===== src/rtl/conv_pkg.sv =====
// Shared encodings for the conv controller slice: para-loader FSM states and
// the controller's start-pulse codes.
package conv_pkg;

  typedef enum logic [1:0] {
    PL_IDLE = 2'd0,
    PL_LOAD = 2'd1,
    PL_DONE = 2'd2
  } pl_state_e;

  localparam logic [3:0] SIGN_PARA    = 4'b0001;
  localparam logic [3:0] SIGN_COMPUTE = 4'b0010;

endpackage


===== src/rtl/conv_para_cksum.sv =====
// 32-bit wrap-around accumulator with synchronous clear and enable; sums the
// low words of a parameter transfer for firmware-side verification.
module conv_para_cksum (
  input  logic        clk,
  input  logic        rst,
  input  logic        clr_i,
  input  logic        en_i,
  input  logic [31:0] add_i,
  output logic [31:0] sum_o
);

  logic [31:0] sum_q;
  logic [31:0] sum_d;

  always_comb begin
    sum_d = sum_q;
    if (clr_i)     sum_d = '0;
    else if (en_i) sum_d = sum_q + add_i;
  end

  always_ff @(posedge clk) begin
    if (rst) sum_q <= '0;
    else     sum_q <= sum_d;
  end

  assign sum_o = sum_q;

endmodule


===== src/rtl/conv_para_loader.sv =====
// Parameter-load stage: on a Para start, streams Para_Len DMA words into the
// weight/bias buffer and pulses Para_Done. CONV_PARA_CKSUM_EN adds Para_Sum.
//
// state   | meaning
// PL_IDLE | waiting for Sign==SIGN_PARA
// PL_LOAD | S_Ready high, accepting one word per beat
// PL_DONE | single cycle after the last beat; Para_Done follows
module conv_para_loader
  import conv_pkg::*;
#(
  parameter int DATA_W = 64,
  parameter int ADDR_W = 12
) (
  input  logic              clk,
  input  logic              rst,
  input  logic [3:0]        Sign,
  input  logic [ADDR_W:0]   Para_Len,
  input  logic [DATA_W-1:0] S_Data,
  input  logic              S_Valid,
  output logic              S_Ready,
  output logic              Wr_En,
  output logic [ADDR_W-1:0] Wr_Addr,
  output logic [DATA_W-1:0] Wr_Data,
  output logic              Para_Done,
  output logic              Busy,
  output logic              Len_Err
`ifdef CONV_PARA_CKSUM_EN
  ,
  output logic [31:0]       Para_Sum
`endif
);

  localparam logic [ADDR_W:0] DEPTH = {1'b1, {ADDR_W{1'b0}}};

  pl_state_e         state_q;
  logic [ADDR_W:0]   len_q;
  logic [ADDR_W-1:0] cnt_q;
  logic              ready_q;
  logic              busy_q;
  logic              wr_en_q;
  logic [ADDR_W-1:0] wr_addr_q;
  logic [DATA_W-1:0] wr_data_q;
  logic              done_q;
  logic              len_err_q;

  logic [ADDR_W:0]   len_d;
  logic [ADDR_W-1:0] cnt_d;
  logic              start;
  logic              beat;
  logic              last_beat;

  assign start     = (state_q == PL_IDLE) && (Sign == SIGN_PARA);
  // ready_q is only ever high in PL_LOAD, so no path from S_Valid to S_Ready
  assign beat      = S_Valid && ready_q;
  assign len_d     = (Para_Len > DEPTH) ? DEPTH : Para_Len;
  assign last_beat = ({1'b0, cnt_q} == (len_q - 1'b1));
  assign cnt_d     = cnt_q + 1'b1;

  always_ff @(posedge clk) begin
    if (rst) begin
      state_q   <= PL_IDLE;
      len_q     <= '0;
      cnt_q     <= '0;
      ready_q   <= 1'b0;
      busy_q    <= 1'b0;
      wr_en_q   <= 1'b0;
      wr_addr_q <= '0;
      wr_data_q <= '0;
      done_q    <= 1'b0;
      len_err_q <= 1'b0;
    end else begin
      wr_en_q <= 1'b0;
      done_q  <= 1'b0;
      case (state_q)
        PL_IDLE: begin
          if (start) begin
            len_q     <= len_d;
            cnt_q     <= '0;
            len_err_q <= (Para_Len > DEPTH);
            busy_q    <= 1'b1;
            if (len_d == '0) begin
              state_q <= PL_DONE;
              ready_q <= 1'b0;
            end else begin
              state_q <= PL_LOAD;
              ready_q <= 1'b1;
            end
          end
        end
        PL_LOAD: begin
          if (beat) begin
            wr_en_q   <= 1'b1;
            wr_addr_q <= cnt_q;
            wr_data_q <= S_Data;
            // count holds at len-1 on the last beat so it never wraps
            if (last_beat) begin
              state_q <= PL_DONE;
              ready_q <= 1'b0;
            end else begin
              cnt_q <= cnt_d;
            end
          end
        end
        PL_DONE: begin
          state_q <= PL_IDLE;
          busy_q  <= 1'b0;
          ready_q <= 1'b0;
          done_q  <= 1'b1;
        end
        default: begin
          state_q <= PL_IDLE;
          busy_q  <= 1'b0;
          ready_q <= 1'b0;
        end
      endcase
    end
  end

  assign S_Ready   = ready_q;
  assign Wr_En     = wr_en_q;
  assign Wr_Addr   = wr_addr_q;
  assign Wr_Data   = wr_data_q;
  assign Para_Done = done_q;
  assign Busy      = busy_q;
  assign Len_Err   = len_err_q;

`ifdef CONV_PARA_CKSUM_EN
  conv_para_cksum u_cksum (
    .clk   (clk),
    .rst   (rst),
    .clr_i (start),
    .en_i  (beat),
    .add_i (S_Data[31:0]),
    .sum_o (Para_Sum)
  );
`endif

endmodule


===== config.mk =====
export PLATFORM = asap7
export DESIGN_NAME = conv_para_loader
export DESIGN_NICKNAME = d
export VERILOG_FILES = /design/src/rtl/conv_pkg.sv /design/src/rtl/conv_para_cksum.sv /design/src/rtl/conv_para_loader.sv
export SDC_FILE = /design/constraint.sdc
export NUM_CORES = 1
export LEC_CHECK = 0
export BUFFER_PORTS_ARGS = -buffer_cell BUFx2_ASAP7_75t_R
export CAP_MARGIN = 10
export CORE_MARGIN = 1
export CORE_UTILIZATION = 58
export CORNER = WC
export CTS_CLUSTER_SIZE = 25
export DETAILED_ROUTE_END_ITERATION = 6
export HOLD_SLACK_MARGIN = 3.0
export PLACE_DENSITY = 0.87
export SETUP_SLACK_MARGIN = 20.0
export SYNTH_ARGS = -nofsm -noshare
export SYNTH_HDL_FRONTEND = slang
export SYNTH_SLANG_ARGS = --single-unit

===== constraint.sdc =====
# times in ps, capacitances in fF
create_clock -name clk -period 1218 [get_ports clk]
set_input_delay 60.9 -clock clk [delete_from_list [all_inputs] [get_ports clk]]
set_output_delay 60.9 -clock clk [all_outputs]
set_load 0.5 [all_outputs]

==> results of run 1 <==
## sequential cells by signal (all words and copies together), names as in the netlist
register and count:
Busy 1, Len_Err 1, Para_Done 1, Wr_Addr 12
Wr_Data 64, Wr_En 1, cnt_q 12, len_q 13
state_q 2
## cell families after synthesis
logic type | count (synthesis) | synth area share, %
AO/OA/AOI/OAI | 168 | 25.7
XOR/XNOR | 10 | 2.02
buffers and inverters | 203 | 15.4
flip-flops | 107 | 39.3
AND/OR/NAND/NOR | 148 | 17.6
## metrics by stage
| step | util, % | std cells | hold WS [ps] | setup WS (ps) |
|---|---|---|---|---|
| finish | 67.2 | 843 | 16.1 | 572 |
| global route | 67.2 | 843 | 9.16 | 552 |
| global placement | 64.1 | 796 | 87.9 | 601 |
| detailed placement | 64.1 | 796 | 85.7 | 583 |
| floorplan | - | 636 | 52.2 | 651 |
| CTS | 67.2 | 843 | 13.2 | 578 |
## report_power, final
group / total, mW / switching, mW / internal (mW)
Clock: 0.0497 / 0.0257 / 0.0240
Combinational: 0.0170 / 0.00681 / 0.00921
Sequential: 0.0848 / 0.000661 / 0.0838
## critical path, stage by stage, from the launching register on
cell and delay, ps:
DFFHQNx1 113, AND3x1 98, AOI211x1 50, OR4x1 64, OR5x1 73, OR4x2 129, OA21x2 62, OA211x2 49
## how the worst min path moves through the flow
stage	from	endpoint	slack, ps	depth (start not counted)
after global placement	Len_Err$_SDFFE_PP0P_	Len_Err$_SDFFE_PP0P_	88	1
final	Para_Len[5]	len_q[5]$_SDFFE_PP0P_	16	3
after global routing	Para_Len[12]	len_q[12]$_SDFFE_PP0P_	9	2
after CTS	Para_Len[12]	len_q[12]$_SDFFE_PP0P_	13	2
after detailed placement	Len_Err$_SDFFE_PP0P_	Len_Err$_SDFFE_PP0P_	86	1
after floorplan	rst	cnt_q[2]$_SDFFE_PP0P_	52	1
## per-layer routing
metal / vias to the layer above / wire [µm]
M1: 2286 / -
M2: 3035 / 570
M3: 349 / 763
M4: 112 / 121
M5: 0 / 92
M6: 0 / 0
M7: - / 0
## cell usage in the layout (no fill, tap or decap), types with 2 or more instances in the layout
cell type,instances
AND2x2,21
AND3x1,16
AND4x1,10
AND4x2,3
AND5x1,4
AO21x1,8
AO22x1,8
AO31x2,2
AOI211x1,12
AOI21x1,5
BUFx10,2
BUFx2,198
BUFx4,9
BUFx5,2
DFFHQNx1,107
INVx1,109
INVx3,3
NAND2x1,17
NAND3x1,2
NOR2x1,16
NOR3x1,2
OA211x2,50
OA21x2,70
OA31x2,9
OAI21x1,2
OR2x2,37
OR3x1,8
OR4x1,5
OR5x1,4
XNOR2x2,7
XOR2x2,3
## area by class of cell
cell class	count	area, µm²
Fill cell	683	44.4
Clock buffer	14	1.91
Inverter	110	4.84
Multi-Input combinational cell	326	35.9
Sequential cell	107	31.2
Timing Repair Buffer	198	14.5
Clock inverter	2	0.146
Tap cell	86	2.51
## cells in the mapped netlist, drive strengths merged, types with 3 or more instances
| master | instances |
|---|---|
| OA211 | 50 |
| XOR2 | 3 |
| AND4 | 13 |
| XNOR2 | 7 |
| OA21 | 70 |
| OR3 | 8 |
| AND2 | 21 |
| AO22 | 8 |
| NAND2 | 17 |
| BUF | 93 |
| AND5 | 4 |
| OR5 | 5 |
| OR2 | 37 |
| INV | 110 |
| AND3 | 17 |
| AOI211 | 12 |
| AOI21 | 5 |
| OA31 | 9 |
| OR4 | 6 |
| DFFHQN | 107 |
| NOR2 | 16 |
| AO21 | 8 |
## what timing repair did
action | CTS | global route
endpoints found under the hold margin | 32 | 0
setup endpoints to repair | 0 | 0
setup buffers | 0 | 0
hold buffers | 31 | 0
==> flow_summary.yaml, run 1 <==
status:
  status: "finished, final reports clean"
clock_tree:
  clkLatencyLatePin_ps: 97
  cts_resized: 0
  path_clk_slew_ps: 44
  clock_path_buffers: 2
  numCtsBuffers: 9
  cts_root_buf: "BUFx4"
  clock_sinks: 107
  htreeDepth: 3
  cts_tree: "done"
timing:
  rsz0062_at_grt: "false"
  finalCritPeriodShare_pct: 53.1
  skew_ps: 6.78
  worst_pin_slew_ps: 254
  max_freq_mhz: 1550
  finalSetupViolCount: 0
  slew_headroom_pct: 20.6
  finalHoldViolCount: 0
  totalNegativeSetupSlack_ps: 0
  min_period_ps: 646
  slew_violations: 0
finish:
  area_growth_syn_to_layout_pct: 14.7
  antenna_cells: 0
  drive_above_1_share_pct: 55.5
  fin_area_um2: 91.1
  nets: 836
synth:
  ys_ff_latch: 107
  synth_cell_types: 35
  syn_area_um2: 79.4
  syn_avg_cell_area_um2: 0.125
  ys_warn_count: 1
  postSynth.asyncResetShare_pct: 0
  synth_top_flop_cell: "DFFHQNx1"
  synth_cells: 636
  synth_fp_nets: 720
  yosys-top-cells-area: "DFFHQNx1 (39%), OA21x2 (9.0%), OA211x2 (7.3%)"
  yosys.area.top_type: "DFFHQNx1"
  yosysTopAreaCellShare_pct: 39.3
  ys_seq_area_share_pct: 39.3
floorplanning:
  initial_utilization_pct: 58.6
  core-area_um2: 135
  die_y_um: 13.7
  die_w_um: 13.7
  ios: 165
  rows: 43
  die-area_um2: 188
critical_path:
  endpoint: "state_q[0]$_SDFFE_PP0P_"
  worstPathArrival_ps: 740
  reg2reg_to: "state_q[0]$_SDFFE_PP0P_"
  worstReg2RegStart: "len_q[3]$_SDFFE_PP0P_"
  path_class: "reg2reg"
  cp-end-kind: "flop"
  startpoint: "len_q[3]$_SDFFE_PP0P_"
  startpoint_type: "flop"
  critPathRequiredTime_ps: 1312
  r2r_setup_slack_ps: 572
  worstRegToRegCells: 7
  cp_max_fo: 22
place:
  dpl-instance-area_um2: 86.8
  io_buffers: 164
  dp_hpwl_mm: 1.10
  gp_congestion: 0.555
grt:
  overflow: 0
  use_m3_pct: 20.4
  m2_usage_pct: 20.9
  grt_pass1_vias: 5552
  grt_util_m4_pct: 2.85
  busiest_layer: "M2"
  grt_use_total_pct: 10.0
  grt_max_degree: 97
  grt_pass1_wl_mm: 2.51
route:
  drc: 0
  wl_per_cell_um: 1.84
  wl_mm: 1.55
  drt_pass1_iterations: 4
  routed-via-count: 5782
  vias_per_cell: 6.86
  drtAntennaViolNets: 0
  first_iter_violations: 86
run:
  cap_violations: 0
power_and_ir_drop:
  p_leak_nw: 1310
  total_power_uw: 152
  power_density_nw_per_um2: 1660
  peakVddDrop_mv: 1.02
worst_hold_path:
  hp-class: "in2reg"
Note: power is estimated with default switching activity, not from simulation.
==> inputs of run 2 (changes only) <==
- ABC_AREA: unset -> 1
- CORE_UTILIZATION: 58 -> 50
- PLACE_DENSITY: 0.87 -> 0.79
- clock period: 1218 -> 540 ps (I/O delays scaled with it)
==> flow_summary.yaml, run 2 <==
clock_tree:
  clkLatencyLatePin_ps: 102
  clock_path_buffers: 2
  numCtsBuffers: 9
  cts_root_buf: "BUFx4"
  clock_sinks: 107
  path_clk_slew_ps: 53
  htreeDepth: 3
  cts_tree: "done"
place:
  gp_congestion: 0.561
  io_buffers: 164
  dpl_worst_slack_ps: 4.57
  dpl-instance-area_um2: 93.2
  dp_hpwl_mm: 1.26
  dp_cells: 887
timing:
  slew_violations: 0
  finalCritPeriodShare_pct: 95.1
  finalSetupViolCount: 0
  min_period_ps: 514
  totalNegativeSetupSlack_ps: 0
  fin_ws_ps: 26.5
  slew_headroom_pct: 46.5
  worst_pin_slew_ps: 171
  skew_ps: 8.92
  rsz0062_at_grt: "true"
  finalHoldViolCount: 0
  max_freq_mhz: 1950
critical_path:
  worstPathArrival_ps: 589
  critPathSlowestCell: "DFFHQNx1"
  startpoint_type: "flop"
  cp-end-kind: "flop"
  path_class: "reg2reg"
  cp_cell_sequence: "BUFx2 > XOR2x2 > NOR2x1 > NOR2x1 > AOI21x1 > NAND2x1 > NOR2x1 > NAND3x2 > NOR2x1 > AOI21x1 > BUFx6f > NAND2x1 > AOI21x1"
  worstRegToRegCells: 13
  crit_top_cell: "NOR2x1"
  critPathRequiredTime_ps: 616
  slowest_delay_ps: 102
  cp_max_fo: 12
finish:
  postLayoutCoreUtil_pct: 61.1
  layout_commonest_cell: "BUFx2"
  layout_common_cells: "BUFx2 (269), INVx1 (116), DFFHQNx1 (107), OA211x2 (81), OR3x1 (67)"
  drive_above_1_share_pct: 48.4
  area_growth_syn_to_layout_pct: 20.4
  largest_reg_flops: 64
  fin_area_um2: 103
  antenna_cells: 0
  nets: 982
  instances_no_fill: 999
run:
  cap_violations: 0
grt:
  grt_use_total_pct: 9.68
  overflow: 0
  grt_pass1_vias: 6055
  grt_max_degree: 65
  grt_pass1_wl_mm: 2.88
worst_hold_path:
  hp-class: "in2reg"
  worstHoldPathCells: 3
floorplanning:
  initial_utilization_pct: 50.7
  die-area_um2: 227
  die_y_um: 15.1
  ios: 165
  rows: 48
  core-area_um2: 169
  die_w_um: 15.1
synth:
  yosys.area.top_type: "DFFHQNx1"
  syn_avg_cell_area_um2: 0.117
  synthTopCellsByCount: "BUFx2 (124), INVx1 (120), DFFHQNx1 (107), OA211x2 (81), OR3x1 (67)"
  synth_cell_types: 33
  postSynth.asyncResetShare_pct: 0
  ys_ff_latch: 107
  synth_cells: 732
  ys_seq_area_share_pct: 36.5
  yosysMostFrequentCell: "BUFx2"
  syn_area_um2: 85.5
  yosys-top-cells-area: "DFFHQNx1 (36%), OA211x2 (11%), BUFx2 (11%)"
  yosysTopAreaCellShare_pct: 36.5
  synth_top_flop_cell: "DFFHQNx1"
  synth_fp_nets: 816
  ys_warn_count: 1
status:
  status: "finished, final reports clean"
route:
  drt_pass1_iterations: 4
  routed-via-count: 6510
  drtAntennaViolNets: 0
  vias_per_cell: 6.52
  wl_per_cell_um: 1.83
  first_iter_violations: 223
  drc: 0
  wl_mm: 1.83
power_and_ir_drop:
  peakVddDrop_mv: 1.33
  p_leak_nw: 1390
  power_density_nw_per_um2: 3450
## run 2: cell types whose count changed after synthesis, sizes merged, moves of 11 or more
| cell | change |
|---|---|
| BUF | +34 |
| OR2 | -36 |
| OA21 | -63 |
| AOI211 | -11 |
| OR3 | +59 |
| NAND2 | +37 |
| INV | +13 |
| AOI21 | +14 |
| OA211 | +31 |
| OAI21 | +23 |
| NOR2 | +26 |
## run 2: metrics by stage
step | total power [mW] | hold WS [ps]
3_3_place_gp | 0.248 | 87.3
2_1_floorplan | 0.236 | 60.2
4_1_cts | 0.356 | 3.36
6_report | 0.355 | 13.7
3_5_place_dp | 0.249 | 89.2
5_1_grt | 0.365 | 8.69
## run 2: power breakdown
group	leakage (nW)	switching (mW)	internal, mW
Clock	30.7	0.0703	0.0343
Combinational	1090	0.0278	0.0297
Sequential	272	0.00156	0.190
Total	1390	0.0997	0.254
## run 2: area by class of cell
class                      count  area (µm²)
fill                         811        65.7
tap                           96        2.80
sequential                   107        31.2
clock inverter                 6        1.49
inverter                     123        5.50
clock buffer                  10        1.04
multi-input combinational    375        39.8
timing repair buffer         282        21.2
## run 2: worst max-delay path, delay by kind of cell, from the launching register on
family          cells  cell delay (ps)
simple gates        7              173
compound gates      3               63
flops               1              102
buf+inv             2               92
xor+xnor            1               53
## run 2: metal layers
metal / track usage (%) / up-vias / routed length, µm
M1: - / 2614 / -
M2: 22.5 / 3383 / 706
M3: 18.8 / 423 / 850
M4: 2.77 / 90 / 185
M5: 3.19 / 0 / 84
M6: 0 / 0 / 0
M7: 0 / - / 0
## run 2: path summary, 6_finish.rpt
| kind | from | endpoint | slack [ps] |
|---|---|---|---|
| setup / recovery | len_q[1]$_SDFFE_PP0P_ | cnt_q[3]$_SDFFE_PP0P_ | 26 |
| hold / removal | rst | cnt_q[9]$_SDFFE_PP0P_ | 14 |
| setup reg to reg | len_q[1]$_SDFFE_PP0P_ | cnt_q[3]$_SDFFE_PP0P_ | 26 |
| hold reg to reg | Len_Err$_SDFFE_PP0P_ | Len_Err$_SDFFE_PP0P_ | 93 |
## run 2: cell families (layout without fill, tap and decap cells)
kind of cell	after synthesis	after routing	synth area share [%]
AOI/OAI and AO/OA	149	149	19.8
xor gates and xnor gates	17	17	3.20
buffers and inverters	250	421	17.3
DFF	107	107	36.5
and+or+nand+nor	209	209	23.2
## run 2: repair_timing
item	in CTS	in global routing
setup endpoints to repair	12	12
setup buffers	5	1
gates resized for setup	3	2
pin swaps	2	2
hold buffers	88	2
hold endpoints to repair	91	2
==> inputs of run 3 (changes only) <==
- RECOVER_POWER: unset -> 100
==> flow_summary.yaml, run 3 (synthesized netlist as in run 2, its figures left out) <==
route:
  route.m3.wl_um: 849
  drt_pass1_iterations: 4
  wl_mm: 1.83
  vias_per_cell: 6.53
  top_layer_used: "M5"
  first_iter_violations: 226
  wl_m2_um: 708
  wl_per_cell_um: 1.83
  drtAntennaViolNets: 0
  m4_wirelength_um: 185
  routed-via-count: 6522
  drc: 0
timing:
  finalSetupViolCount: 0
  hold_slack_ps: 14.1
  finalCritPeriodShare_pct: 95.1
  finalHoldViolCount: 0
  slew_violations: 0
  slew_headroom_pct: 22.5
  max_freq_mhz: 1950
  min_period_ps: 514
  skew_ps: 8.68
  worst_pin_slew_ps: 248
  rsz0062_at_grt: "true"
clock_tree:
  clock_path_buffers: 2
  path_clk_slew_ps: 53
  clkLatencyLatePin_ps: 102
  clock_sinks: 107
  cts_root_buf: "BUFx4"
  cts_tree: "done"
  numCtsBuffers: 9
  htreeDepth: 3
place:
  dp_cells: 887
  gp_congestion: 0.561
  io_buffers: 164
  dpl-instance-area_um2: 93.2
  dp_hpwl_mm: 1.26
floorplanning:
  die_w_um: 15.1
  die_y_um: 15.1
  initial_utilization_pct: 50.7
  core-area_um2: 169
  rows: 48
  die-area_um2: 227
  ios: 165
status:
  status: "finished, final reports clean"
finish:
  instances_no_fill: 999
  nFillCells: 811
  largest_reg_flops: 64
  nets: 982
  drive_above_1_share_pct: 48.4
  area_growth_syn_to_layout_pct: 20.3
  postLayoutCoreUtil_pct: 61.0
  fin_area_um2: 103
  layout_commonest_cell: "BUFx2"
  layout_common_cells: "BUFx2 (272), INVx1 (116), DFFHQNx1 (107), OA211x2 (81), OR3x1 (67)"
  antenna_cells: 0
grt:
  grt_pass1_vias: 6055
  grt_pass1_wl_mm: 2.88
  overflow: 0
  grt_max_degree: 65
  grt_use_total_pct: 9.68
critical_path:
  cp_cell_sequence: "BUFx2 > XOR2x2 > NOR2x1 > NOR2x1 > AOI21x1 > NAND2x1 > NOR2x1 > NAND3x2 > NOR2x1 > AOI21x1 > BUFx6f > NAND2x1 > AOI21x1"
  startpoint_type: "flop"
  critPathSlowestCell: "DFFHQNx1"
  cp-end-kind: "flop"
  crit_top_cell: "NOR2x1"
  path_class: "reg2reg"
  worstPathArrival_ps: 589
  slowest_delay_ps: 102
  cp_max_fo: 12
  crit_family: "simple AND/OR/NAND/NOR gates"
  crit_buf_inv: 2
  critPathRequiredTime_ps: 616
worst_hold_path:
  hp-class: "in2reg"
power_and_ir_drop:
  total_power_uw: 355
  peakVddDrop_mv: 1.33
  p_leak_nw: 1380
  power_density_nw_per_um2: 3450
run:
  cap_violations: 0
==> run 3: final timing paths <==
kind / depth (start not counted) / start / to / slack [ps]
setup reg to reg: 13 / len_q[1]$_SDFFE_PP0P_ / cnt_q[3]$_SDFFE_PP0P_ / 26
hold reg to reg: 1 / Len_Err$_SDFFE_PP0P_ / Len_Err$_SDFFE_PP0P_ / 93
setup / recovery: 13 / len_q[1]$_SDFFE_PP0P_ / cnt_q[3]$_SDFFE_PP0P_ / 26
hold / removal: 3 / rst / cnt_q[9]$_SDFFE_PP0P_ / 14
==> run 3: layout make-up <==
class	instances	area (µm²)	share of cell area, %
multi-input combinational	375	39.8	38.7
sequential	107	31.2	30.3
timing repair buffer	282	21.1	20.5
inverter	123	5.50	5.34
tap	96	2.80	2.72
clock inverter	6	1.49	1.45
clock buffer	10	1.04	1.01
==> run 3: worst register-to-register path: cells and delay by family, from the launching register on <==
kind / cells / stage delay, ps
AO/OA/AOI/OAI: 3 / 63
XOR/XNOR: 1 / 54
buffers and inverters: 2 / 92
flip-flops: 1 / 102
AND/OR/NAND/NOR: 7 / 178
==> run 3: report_power, final <==
group	internal, mW	leakage (nW)	switching, mW	total, mW
sequential	0.190	272	0.00156	0.192
combinational	0.0297	1080	0.0278	0.0586
clock	0.0343	30.7	0.0704	0.105
==> run 3: routing by layer <==
metal | global-route usage [%] | vias to the layer above
M5 | 3.19 | 0
M7 | 0 | -
M2 | 22.5 | 3383
M3 | 18.8 | 433
M1 | - | 2614
M4 | 2.77 | 92
M6 | 0 | 0
==> run 3: timing repair <==
action / 4_1_cts / 5_1_grt
pin swaps: 2 / 2
cloned: 0 / 0
resized for setup: 3 / 2
endpoints found under the setup margin: 12 / 12
endpoints found under the hold margin: 91 / 2
setup buffers: 5 / 1
hold buffers: 88 / 2
==> run 3: through the flow <==
step                      worst slack (ps)  TNS (ps)
after CTS                             23.1         0
after global placement                17.0         0
after detailed placement              4.57         0
final                                 26.5         0
after floorplan                      -10.7      -107
after global routing                  10.3         0
